**src/rtl/alu_src_sched.sv**
```systemverilog
// -----------------------------------------------------------------------------
// alu_src_sched
//
// Two-requester operand scheduler in front of an ALU. Each cycle at most one
// requester is granted. The winner's source operands are selected and
// registered into a single output slot, along with its destination tag.
// The slot uses a valid/ready handshake toward the ALU. A flush (kill)
// empties the slot and blocks issue for that cycle.
//
// Configuration macro:
//   ALU_SRC_SCHED_RR_EN  defined   -> round-robin arbitration between req0/req1
//                        undefined -> fixed priority, req0 always beats req1
//
// Parameters:
//   TAG_W            width of the destination tag carried with each op
//
// Ports:
//   clk, reset       rising-edge clock, asynchronous active-high reset
//   reqN_valid       requester N holds a ready-to-issue op (N = 0, 1)
//   reqN_ready       requester N's op is accepted this cycle (combinational)
//   reqN_src_a_sel   operand A select (rs1 / pc / zero)
//   reqN_src_b_sel   operand B select (rs2 / imm / four / zero)
//   reqN_pc          program counter of the op
//   reqN_rs1/rs2/imm raw register and immediate operands
//   reqN_tag         destination tag
//   kill             pipeline flush
//   out_valid        output slot holds an op
//   out_ready        ALU accepts the slot contents this cycle
//   out_src_a/b      muxed operands
//   out_tag          destination tag of the slot op
//   out_gnt          index of the requester that supplied the slot op
// -----------------------------------------------------------------------------

`ifndef DATA_LEN
`define DATA_LEN 32
`endif
`ifndef ADDR_LEN
`define ADDR_LEN 32
`endif
`ifndef SRC_A_SEL_WIDTH
`define SRC_A_SEL_WIDTH 2
`endif
`ifndef SRC_B_SEL_WIDTH
`define SRC_B_SEL_WIDTH 2
`endif
`ifndef SRC_A_RS1
`define SRC_A_RS1 2'd0
`endif
`ifndef SRC_A_PC
`define SRC_A_PC 2'd1
`endif
`ifndef SRC_B_RS2
`define SRC_B_RS2 2'd0
`endif
`ifndef SRC_B_IMM
`define SRC_B_IMM 2'd1
`endif
`ifndef SRC_B_FOUR
`define SRC_B_FOUR 2'd2
`endif

module alu_src_sched #(
  parameter int TAG_W = 6
) (
  input  logic                        clk,
  input  logic                        reset,

  input  logic                        req0_valid,
  output logic                        req0_ready,
  input  logic [`SRC_A_SEL_WIDTH-1:0] req0_src_a_sel,
  input  logic [`SRC_B_SEL_WIDTH-1:0] req0_src_b_sel,
  input  logic [`ADDR_LEN-1:0]        req0_pc,
  input  logic [`DATA_LEN-1:0]        req0_rs1,
  input  logic [`DATA_LEN-1:0]        req0_rs2,
  input  logic [`DATA_LEN-1:0]        req0_imm,
  input  logic [TAG_W-1:0]            req0_tag,

  input  logic                        req1_valid,
  output logic                        req1_ready,
  input  logic [`SRC_A_SEL_WIDTH-1:0] req1_src_a_sel,
  input  logic [`SRC_B_SEL_WIDTH-1:0] req1_src_b_sel,
  input  logic [`ADDR_LEN-1:0]        req1_pc,
  input  logic [`DATA_LEN-1:0]        req1_rs1,
  input  logic [`DATA_LEN-1:0]        req1_rs2,
  input  logic [`DATA_LEN-1:0]        req1_imm,
  input  logic [TAG_W-1:0]            req1_tag,

  input  logic                        kill,

  output logic                        out_valid,
  input  logic                        out_ready,
  output logic [`DATA_LEN-1:0]        out_src_a,
  output logic [`DATA_LEN-1:0]        out_src_b,
  output logic [TAG_W-1:0]            out_tag,
  output logic                        out_gnt
);

  // Operand A: register, PC (zero-extended to data width) or zero.
  function automatic logic [`DATA_LEN-1:0] mux_src_a(
    input logic [`SRC_A_SEL_WIDTH-1:0] sel,
    input logic [`DATA_LEN-1:0]        rs1,
    input logic [`ADDR_LEN-1:0]        pc
  );
    case (sel)
      `SRC_A_RS1: mux_src_a = rs1;
      `SRC_A_PC:  mux_src_a = `DATA_LEN'(pc);
      default:    mux_src_a = '0;
    endcase
  endfunction

  // Operand B: register, immediate, constant four (next-PC) or zero.
  function automatic logic [`DATA_LEN-1:0] mux_src_b(
    input logic [`SRC_B_SEL_WIDTH-1:0] sel,
    input logic [`DATA_LEN-1:0]        rs2,
    input logic [`DATA_LEN-1:0]        imm
  );
    case (sel)
      `SRC_B_RS2:  mux_src_b = rs2;
      `SRC_B_IMM:  mux_src_b = imm;
      `SRC_B_FOUR: mux_src_b = `DATA_LEN'(4);
      default:     mux_src_b = '0;
    endcase
  endfunction

  logic                 valid_q, valid_d;
  logic                 gnt_q,   gnt_d;
  logic [TAG_W-1:0]     tag_q,   tag_d;
  logic [`DATA_LEN-1:0] src_a_q, src_a_d;
  logic [`DATA_LEN-1:0] src_b_q, src_b_d;

  logic slot_free;
  logic can_issue;
  logic grant_any;
  logic pick1;

`ifdef ALU_SRC_SCHED_RR_EN
  logic prio_q, prio_d;
`endif

  // The slot can take a new op when empty or when its current op is being
  // consumed this cycle. Kill and reset both block issue outright.
  assign slot_free = !valid_q || out_ready;
  assign can_issue = slot_free && !kill && !reset;

`ifdef ALU_SRC_SCHED_RR_EN
  // prio names the requester that wins a tie; a lone requester always wins.
  assign pick1 = req1_valid && (!req0_valid || prio_q);
`else
  assign pick1 = req1_valid && !req0_valid;
`endif

  assign grant_any  = can_issue && (req0_valid || req1_valid);
  // When pick1 is low and a grant happens, req0 must be the valid one.
  assign req0_ready = grant_any && !pick1;
  assign req1_ready = grant_any &&  pick1;

  always_comb begin
    valid_d = valid_q;
    gnt_d   = gnt_q;
    tag_d   = tag_q;
    src_a_d = src_a_q;
    src_b_d = src_b_q;
`ifdef ALU_SRC_SCHED_RR_EN
    prio_d  = prio_q;
`endif
    if (kill) begin
      // Flush drops the slot op; data fields keep their last value.
      valid_d = 1'b0;
    end else if (grant_any) begin
      valid_d = 1'b1;
      gnt_d   = pick1;
      if (pick1) begin
        tag_d   = req1_tag;
        src_a_d = mux_src_a(req1_src_a_sel, req1_rs1, req1_pc);
        src_b_d = mux_src_b(req1_src_b_sel, req1_rs2, req1_imm);
      end else begin
        tag_d   = req0_tag;
        src_a_d = mux_src_a(req0_src_a_sel, req0_rs1, req0_pc);
        src_b_d = mux_src_b(req0_src_b_sel, req0_rs2, req0_imm);
      end
`ifdef ALU_SRC_SCHED_RR_EN
      // Hand the tie-break to the requester that just lost.
      prio_d = !pick1;
`endif
    end else if (valid_q && out_ready) begin
      valid_d = 1'b0;
    end
  end

  always_ff @(posedge clk or posedge reset) begin
    if (reset) begin
      valid_q <= 1'b0;
      gnt_q   <= 1'b0;
      tag_q   <= '0;
      src_a_q <= '0;
      src_b_q <= '0;
`ifdef ALU_SRC_SCHED_RR_EN
      prio_q  <= 1'b0;
`endif
    end else begin
      valid_q <= valid_d;
      gnt_q   <= gnt_d;
      tag_q   <= tag_d;
      src_a_q <= src_a_d;
      src_b_q <= src_b_d;
`ifdef ALU_SRC_SCHED_RR_EN
      prio_q  <= prio_d;
`endif
    end
  end

  assign out_valid = valid_q;
  assign out_gnt   = gnt_q;
  assign out_tag   = tag_q;
  assign out_src_a = src_a_q;
  assign out_src_b = src_b_q;

endmodule

```
**config.mk**
```make
export PLATFORM = ihp-sg13g2
export DESIGN_NAME = alu_src_sched
export DESIGN_NICKNAME = d
export VERILOG_FILES = /design/src/rtl/alu_src_sched.sv
export SDC_FILE = /design/constraint.sdc
export NUM_CORES = 1
export LEC_CHECK = 0
export ABC_CLOCK_PERIOD_IN_PS = 1600
export BUFFER_PORTS_ARGS = -buffer_cell sg13g2_buf_1
export CAP_MARGIN = 10
export CORE_ASPECT_RATIO = 2
export CORE_UTILIZATION = 40
export CTS_CLUSTER_DIAMETER = 80
export CTS_CLUSTER_SIZE = 6
export DETAILED_ROUTE_END_ITERATION = 12
export PLACE_DENSITY = 0.81
export SYNTH_ARGS = -nofsm -noshare
export SYNTH_HDL_FRONTEND = slang
export SYNTH_SLANG_ARGS = --single-unit
```
**constraint.sdc**
```tcl
create_clock -name clk -period 1.6 [get_ports clk]
set_input_delay 0.08 -clock clk [delete_from_list [all_inputs] [get_ports clk]]
set_output_delay 0.08 -clock clk [all_outputs]
set_load 0.05 [all_outputs]
```
==> results.json, run 1 <==
{
  "status": "complete, but fails checks",
  "violations": "fanout limit",
  "routabilityCongestion": 0.710,
  "fin_crit_ns": 1.38,
  "hold_buffers": 8,
  "power.total_mw": 6.63,
  "synth_top_area_share_pct": 41.8,
  "fmax_ghz": 0.724,
  "drv_cap": 0,
  "cts.path.max_buffers": 2,
  "gr-usage-metal2_pct": 27.4,
  "clk_latency_ns": 0.29,
  "rsz0062_at_grt": "false",
  "port_buffers": 355,
  "power_density_nw_per_um2": 548,
  "hpwl_um": 24300,
  "ys_ff_latch": 72,
  "post_cts_resized": 0,
  "coreArea_um2": 20500,
  "critical_path_arrival_ns": 1.54,
  "numCtsBuffers": 17,
  "p_leak_nw": 604,
  "grt_use_total_pct": 11.2,
  "post-route-worst-setup-slack_ns": 0.218,
  "cp-end-kind": "flop",
  "synth_area_um2": 8440,
  "ir_drop_mv": 5.22,
  "drt-pass1-iter-count": 4,
  "critPathLaunchType": "input pin",
  "n_fill_cell": 1098,
  "worst_pin_slew_ns": 0.387,
  "drt_wl_total_um": 27800,
  "mostFrequentLayoutCells": "buf_1, mux2_1, dfrbpq_1",
  "routed-wl-metal4_um": 952,
  "design_area_um2": 12100,
  "drive_above_1_share_pct": 4.79,
  "grt_pass1_wl_um": 40600,
  "clock_sinks": 72,
  "cts_setup_buffers": 0,
  "synthXorXnorAreaFrac_pct": 0,
  "dieHeight_um": 240,
  "synth.net_count": 757,
  "synth-compound-area-share_pct": 16.7,
  "synth_comb_area_leader": "multiplexers",
  "synth_cell_type_count": 17,
  "grt_max_degree": 17,
  "tns_ns": 0,
  "wl_metal2_um": 13600,
  "required_ns": 1.76,
  "critical_path_peak_fanout": 8,
  "route.vias.total": 5265,
  "root_buffer": "buf_8",
  "tap_cells": 0,
  "clkSlewWorstSetupHoldPaths_ns": 0.03,
  "worstSetupPathType": "input pin to flop",
  "first_global_vias": 5367,
  "synth-seq-area-share_pct": 41.8,
  "hold_viol_final": 0,
  "syn_area_per_cell_um2": 17.8,
  "relSlewSlack_pct": 84.6,
  "place_ws_ns": 0.399,
  "postRouteAntennaNets": 0,
  "grt_busiest_layer": "Metal2",
  "final.setup_skew_ns": 0.00548,
  "dpl_cell_area_um2": 11200,
  "die-width_um": 138,
  "htreeDepth": 4,
  "cts_tree": "built",
  "drcViolationCount": 0,
  "antenna_cells": 0,
  "initial_utilization_pct": 41.2,
  "area.growth.synth_to_final_pct": 43.3,
  "final_nets": 1173,
  "synth_area_leaders": "dfrbpq_1, mux2_1, a22oi_1",
  "grt_use_metal3_pct": 18.3,
  "drv_fanout": 1,
  "yosysWarnings": 1,
  "antenna_found_initial": 0,
  "wl_metal3_um": 13200,
  "grt-ovfl-total": 0,
  "synth_cells": 475,
  "die-area_um2": 33100,
  "drtIter0Drc": 283,
  "rows": 53,
  "min_period_over_period_pct": 86.4,
  "hold_path_class": "input pin to flop",
  "maxSlewViolCount": 0,
  "wl_per_cell_um": 30.9,
  "synthSimpleGateAreaFrac_pct": 8.04,
  "finalSetupViolCount": 0,
  "netlist.top_cell.by_area": "dfrbpq_1",
  "synth.mux.area_fraction_pct": 27.1,
  "io_pins": 356,
  "use_metal4_pct": 0.336,
  "viasPerCell": 5.87,
  "final_common_cell": "buf_1"
}
==> power by group <==
group / total, mW / internal (mW) / switching, mW
sequential: 2.93 / 2.83 / 0.107
combinational: 1.57 / 0.525 / 1.05
clock: 2.12 / 1.51 / 0.616
total: 6.63 / 4.86 / 1.77
==> metrics by stage <==
stage / std cells / hold slack (ns) / util [%]
after floorplan: 475 / 0.136 / -
after global placement: 864 / 0.282 / 54.5
after detailed placement: 864 / 0.285 / 54.5
after CTS: 897 / 0.000324 / 59.1
after global routing: 897 / 0.00517 / 59.1
final: 897 / 0.0131 / 59.1
==> cell usage after synthesis <==
cell,instances
nand2b_2,1
a22oi_1,70
nor2b_2,1
a21oi_1,65
nor3_1,2
nand2b_1,2
mux2_1,126
buf_8,7
nor4_2,3
nor2_1,70
o21ai_1,7
nor2_2,3
dfrbpq_1,72
inv_1,9
buf_2,33
buf_1,3
nor2b_1,1
==> routing by layer <==
| layer | share of wire (%) | vias up |
|---|---|---|
| Metal1 | - | 2641 |
| Metal2 | 49 | 2453 |
| Metal3 | 48 | 169 |
| Metal4 | 3.4 | 2 |
| Metal5 | 0.0036 | - |
==> state kept, by name, summed over array words and instances (netlist names) <==
signal,flops
out_gnt,1
out_src_a,32
out_src_b,32
out_tag,6
out_valid,1
==> layout make-up <==
| cell class | instances | area, um^2 | share of cell area (%) |
|---|---|---|---|
| timing repair buffer | 440 | 3350 | 27.7 |
| sequential | 72 | 3530 | 29.2 |
| inverter | 9 | 49.0 | 0.405 |
| clock inverter | 8 | 43.5 | 0.360 |
| multi-input combinational | 351 | 4380 | 36.2 |
| clock buffer | 17 | 749 | 6.19 |
==> worst max-delay path, cell delays in order <==
cell and delay (ns):
dlygate4sd3_1 0.36, buf_1 0.12, nor4_2 0.20, buf_1 0.21
a22oi_1 0.10, dlygate4sd3_1 0.41, o21ai_1 0.04
==> path summary, 6_finish.rpt <==
| kind | start | endpoint | slack, ns | cells past startpoint |
|---|---|---|---|---|
| setup / recovery | kill | out_tag[4]$_DFFE_PP0P_ | 0.22 | 7 |
| hold reg to reg | out_src_b[2]$_DFFE_PP0P_ | out_src_b[2]$_DFFE_PP0P_ | 0.30 | 2 |
| max in group asynchronous | reset | out_src_a[2]$_DFFE_PP0P_ | 0.84 | 4 |
| min in group asynchronous | reset | out_src_a[18]$_DFFE_PP0P_ | 0.31 | 2 |
| hold / removal | req1_tag[3] | out_tag[3]$_DFFE_PP0P_ | 0.01 | 3 |
| setup reg to reg | out_valid$_DFFE_PP0P_ | out_tag[4]$_DFFE_PP0P_ | 0.26 | 6 |
==> cell families after synthesis <==
family	count (synthesis)
multiplexers	126
flip-flops	72
AO/OA/AOI/OAI	142
AND/OR/NAND/NOR	83
buffers and inverters	52
(Power assumes the default switching activity.)
==> inputs of run 2 (changes only) <==
- CORE_ASPECT_RATIO: 2 -> 0.5
==> results.json, run 2 (same netlist as run 1, synthesis figures left out) <==
{
  "worstSetupPathType": "input pin to flop",
  "coreArea_um2": 20100,
  "dpl_cell_area_um2": 11200,
  "ir_drop_mv": 6.67,
  "p_int_mw": 4.85,
  "hp-start": "req1_tag[2]",
  "hold_path_class": "input pin to flop",
  "worst_path_most_repeated_cell": "buf_1",
  "cpLargestDelayFamily": "buffers and inverters",
  "drt_wl_total_um": 27700,
  "wl_metal3_um": 9430,
  "timing.hold.ws_ns": 0.0131,
  "p_seq_share_pct": 44.3,
  "swShare_pct": 27.0,
  "io_pins": 356,
  "relSlewSlack_pct": 84.7,
  "cp_num_cells": 7,
  "power_density_nw_per_um2": 553,
  "hpwl_um": 24200,
  "critical_path_arrival_ns": 1.51,
  "wl_per_cell_um": 30.7,
  "critPathBufInv": 4,
  "power.switching_mw": 1.79,
  "fin_crit_ns": 1.36,
  "drive_above_1_share_pct": 3.65,
  "status": "complete, but fails checks",
  "route.vias.total": 5267,
  "clkSlewWorstSetupHoldPaths_ns": 0.03,
  "antenna_found_initial": 0,
  "violations": "fanout limit",
  "min_period_over_period_pct": 84.7,
  "cp-end-kind": "flop",
  "root_buffer": "buf_8",
  "drcViolationCount": 0,
  "mostFrequentLayoutCells": "buf_1, mux2_1, dfrbpq_1",
  "die-area_um2": 33100,
  "pwr-share-comb_pct": 23.7,
  "rows": 26,
  "drv_cap": 0,
  "final.setup_skew_ns": 0.00299,
  "antenna_cells": 0,
  "grt_max_degree": 17,
  "critPathMaxStageDelay_ns": 0.37,
  "cts.path.max_buffers": 2,
  "postRouteAntennaNets": 0,
  "clock_sinks": 72,
  "worstReg2RegEnd": "out_src_a[5]$_DFFE_PP0P_",
  "grt-ovfl-total": 0,
  "routabilityCongestion": 0.556,
  "final_nets": 1179,
  "r2r-start": "out_valid$_DFFE_PP0P_",
  "required_ns": 1.76,
  "p_leak_nw": 580,
  "cts_tree": "built",
  "drtIter0Drc": 418,
  "rsz0062_at_grt": "false",
  "post_cts_resized": 0,
  "holdPathEnd": "out_tag[2]$_DFFE_PP0P_",
  "initial_utilization_pct": 41.9,
  "wl_metal2_um": 16900,
  "critical_path_peak_fanout": 8,
  "hold_viol_final": 0,
  "die-width_um": 240,
  "p_clk_share_pct": 32.0,
  "clk_latency_ns": 0.29,
  "grt_pass1_wl_um": 40700,
  "tap_cells": 0,
  "maxSlewViolCount": 0,
  "cp_slowest_cell": "nor4_2",
  "routed-wl-metal4_um": 1370,
  "viasPerCell": 5.83,
  "drt-pass1-iter-count": 5,
  "dieHeight_um": 138,
  "port_buffers": 355,
  "area.growth.synth_to_final_pct": 42.3,
  "worst_pin_slew_ns": 0.384,
  "htreeDepth": 4,
  "finalSetupViolCount": 0,
  "rr_worst_depth": 6,
  "final_common_cell": "buf_1",
  "drv_fanout": 1,
  "tns_ns": 0,
  "path_cells": "dlygate4sd3_1 > buf_1 > nor4_2 > buf_1 > buf_1 > nor2_1 > a21oi_1",
  "fmax_ghz": 0.738,
  "grt_use_total_pct": 10.7,
  "design_area_um2": 12000,
  "critPathLaunchType": "input pin",
  "holdPathStages": 3,
  "numCtsBuffers": 17,
  "first_global_vias": 5331,
  "r2r_slack_ns": 0.27
}
==> run 2: layout make-up <==
type                       count  area (um^2)
multi-input combinational    351         4380
clock inverter                 8         43.5
inverter                       9         49.0
timing repair buffer         446         3270
sequential                    72         3530
fill                        1110         8130
clock buffer                  17          749
==> run 2: worst max-delay path by stage <==
| stage | from | end |
|---|---|---|
| floorplan | reset | out_gnt$_DFFE_PP0P_ |
| global placement | out_valid$_DFFE_PP0P_ | out_src_b[15]$_DFFE_PP0P_ |
| detailed placement | out_valid$_DFFE_PP0P_ | out_src_a[2]$_DFFE_PP0P_ |
| CTS | kill | out_src_a[2]$_DFFE_PP0P_ |
| global route | kill | out_src_a[5]$_DFFE_PP0P_ |
| finish | kill | out_src_a[5]$_DFFE_PP0P_ |
==> run 2: worst reg2reg max path: cells and delay by family (launching register included) <==
| family | cells | stage delay (ns) |
|---|---|---|
| buf+inv | 2 | 0.44 |
| flops | 1 | 0.18 |
| compound gates | 1 | 0.07 |
| simple gates | 3 | 0.51 |
==> run 2: through the flow <==
stage | std cells | power [mW] | setup slack [ns] | utilization [%]
finish | 903 | 6.64 | 0.245 | 59.6
global route | 903 | 6.89 | 0.0692 | 59.6
CTS | 903 | 6.69 | 0.209 | 59.6
floorplan | 475 | 4.01 | 0.0577 | -
global placement | 876 | 4.49 | 0.344 | 55.6
detailed placement | 877 | 4.54 | 0.247 | 55.6
==> run 2: per-layer routing <==
layer	global-route usage, %	share of wire, %	up-vias
Metal5	0	0.065	-
Metal1	-	-	2656
Metal2	30.7	61	2415
Metal3	13.6	34	194
Metal4	0.689	4.9	2
==> run 2: power groups by stage <==
stage	logic [mW]	registers (mW)	clock network, mW
floorplan	0.502	3.50	0
global placement	1.54	2.95	0
detailed placement	1.58	2.96	0
CTS	1.59	2.94	2.16
global route	1.69	2.97	2.23
finish	1.58	2.94	2.13
==> run 2: what timing repair did <==
item                                   in CTS  in global routing
setup buffers                               0                  0
hold buffers                                1                  0
endpoints found under the hold margin       1                  0
==> inputs of run 3 (changes only) <==
- ABC_CLOCK_PERIOD_IN_PS: 1600 -> 1300
- PLACE_DENSITY: 0.81 -> 0.78
- clock period: 1.6 -> 1.3 ns (I/O delays scaled with it)
==> results.json, run 3 (same netlist as run 1, synthesis figures left out) <==
{
  "io_pins": 356,
  "drtIter0Drc": 378,
  "cts_tree": "built",
  "design_area_um2": 12300,
  "hold_viol_final": 0,
  "wl_per_cell_um": 30.7,
  "clk_latency_ns": 0.28,
  "tns_ns": 0,
  "power_density_nw_per_um2": 675,
  "dpl_cell_area_um2": 11300,
  "multi_input_comb_area_um2": 4380,
  "die-area_um2": 33100,
  "ir_drop_mv": 14.6,
  "drcViolationCount": 0,
  "clock_sinks": 72,
  "rsz0062_at_grt": "false",
  "initial_utilization_pct": 41.9,
  "viasPerCell": 5.86,
  "min_period_over_period_pct": 94.6,
  "routed-wl-metal4_um": 1040,
  "drv_cap": 0,
  "hpwl_um": 24400,
  "drv_fanout": 1,
  "grt_pass1_wl_um": 40800,
  "root_buffer": "buf_8",
  "antenna_cells": 0,
  "antenna_found_initial": 0,
  "wl_metal3_um": 9570,
  "relSlewSlack_pct": 85.3,
  "routabilityCongestion": 0.565,
  "finalSetupViolCount": 0,
  "clkSlewWorstSetupHoldPaths_ns": 0.03,
  "cp-end-kind": "output port",
  "critPathLaunchType": "flop",
  "tap_cells": 0,
  "wl_metal2_um": 17300,
  "worstSetupPathType": "flop to output port",
  "seq_area_um2": 3530,
  "coreArea_um2": 20100,
  "cts.path.max_buffers": 2,
  "rows": 26,
  "grt-ovfl-total": 0,
  "grt_max_degree": 17,
  "htreeDepth": 4,
  "grt_use_total_pct": 10.7,
  "maxSlewViolCount": 0,
  "die-width_um": 240,
  "drt-pass1-iter-count": 4,
  "required_ns": 1.24,
  "violations": "fanout limit",
  "final_common_cell": "buf_1",
  "route.vias.total": 5319,
  "hold_path_class": "input pin to flop",
  "drive_above_1_share_pct": 6.06,
  "n_fill_cell": 1078,
  "final_nets": 1177,
  "fmax_ghz": 0.813,
  "critical_path_peak_fanout": 5,
  "numCtsBuffers": 17,
  "dieHeight_um": 138,
  "critical_path_arrival_ns": 1.17,
  "first_global_vias": 5339,
  "area.growth.synth_to_final_pct": 45.8,
  "port_buffers": 355,
  "final.setup_skew_ns": 0.00310,
  "status": "complete, but fails checks",
  "p_leak_nw": 574,
  "drt_wl_total_um": 27900,
  "worst_pin_slew_ns": 0.369,
  "fin_crit_ns": 1.23,
  "postRouteAntennaNets": 0,
  "mostFrequentLayoutCells": "buf_1, mux2_1, dfrbpq_1"
}
run 3: cell count changes in the layout (fill, tap and decap cells not counted):
cell / previous run / this run
buf_1: 437 / 417
buf_2: 7 / 14
buf_4: 1 / 3
buf_8: 1 / 12
dfrbpq_1: 72 / 71
dfrbpq_2: 0 / 1
dlygate4sd3_1: 1 / 6
inv_1: 17 / 16
inv_2: 0 / 1
run 3: metal layers:
metal   GRT usage [%]  up-vias  share of wire [%]
Metal1              -     2659                  -
Metal2           31.2     2488                 62
Metal3           13.6      172                 34
Metal4          0.185        0                3.7
Metal5              0        -                  0
run 3: report_power, final:
group          internal, mW  switching, mW
combinational         0.673           1.32
clock                  1.92          0.778
sequential             3.48          0.137
total                  6.07           2.23
run 3: what timing repair did:
item | in CTS | in global routing
pin swaps | 0 | 1
setup buffers | 0 | 3
endpoints found under the setup margin | 1 | 2
endpoints found under the hold margin | 4 | 0
resized for setup | 1 | 1
hold buffers | 6 | 0
run 3: final timing paths:
path,start,endpoint,slack (ns),cells past startpoint
max,out_valid$_DFFE_PP0P_,req0_ready,0.07,4
min,req1_tag[5],out_tag[5]$_DFFE_PP0P_,0.0005,3
max reg2reg,out_valid$_DFFE_PP0P_,out_tag[3]$_DFFE_PP0P_,0.07,5
min reg2reg,out_src_b[20]$_DFFE_PP0P_,out_src_b[20]$_DFFE_PP0P_,0.30,2
max in group asynchronous,reset,out_src_b[9]$_DFFE_PP0P_,0.76,4
min in group asynchronous,reset,out_src_a[25]$_DFFE_PP0P_,0.15,2
run 3: worst max-delay path, stage by stage (launching register included):
cell      delay (ns)
dfrbpq_2        0.18
nor2b_2         0.10
nor4_2          0.24
buf_1           0.18
buf_2           0.18
run 3: final cells by class:
| cell class | count | share of cell area, % |
|---|---|---|
| sequential | 72 | 28.7 |
| inverter | 9 | 0.413 |
| clock buffer | 24 | 6.50 |
| clock inverter | 8 | 0.354 |
| timing repair buffer | 444 | 28.5 |
| multi-input combinational | 351 | 35.6 |
run 3: through the flow:
| stage | cells | power, mW | setup WS [ns] | hold slack, ns | util (%) |
|---|---|---|---|---|---|
| floorplan | 475 | 4.93 | 0.0216 | 0.121 | - |
| global placement | 867 | 5.56 | 0.178 | 0.269 | 56.3 |
| detailed placement | 867 | 5.61 | 0.126 | 0.270 | 56.3 |
| CTS | 905 | 8.35 | 0.0135 | 0.00242 | 61.0 |
| global route | 908 | 8.59 | 0.00450 | 0.00551 | 61.1 |
| finish | 908 | 8.30 | 0.0699 | 0.000478 | 61.1 |
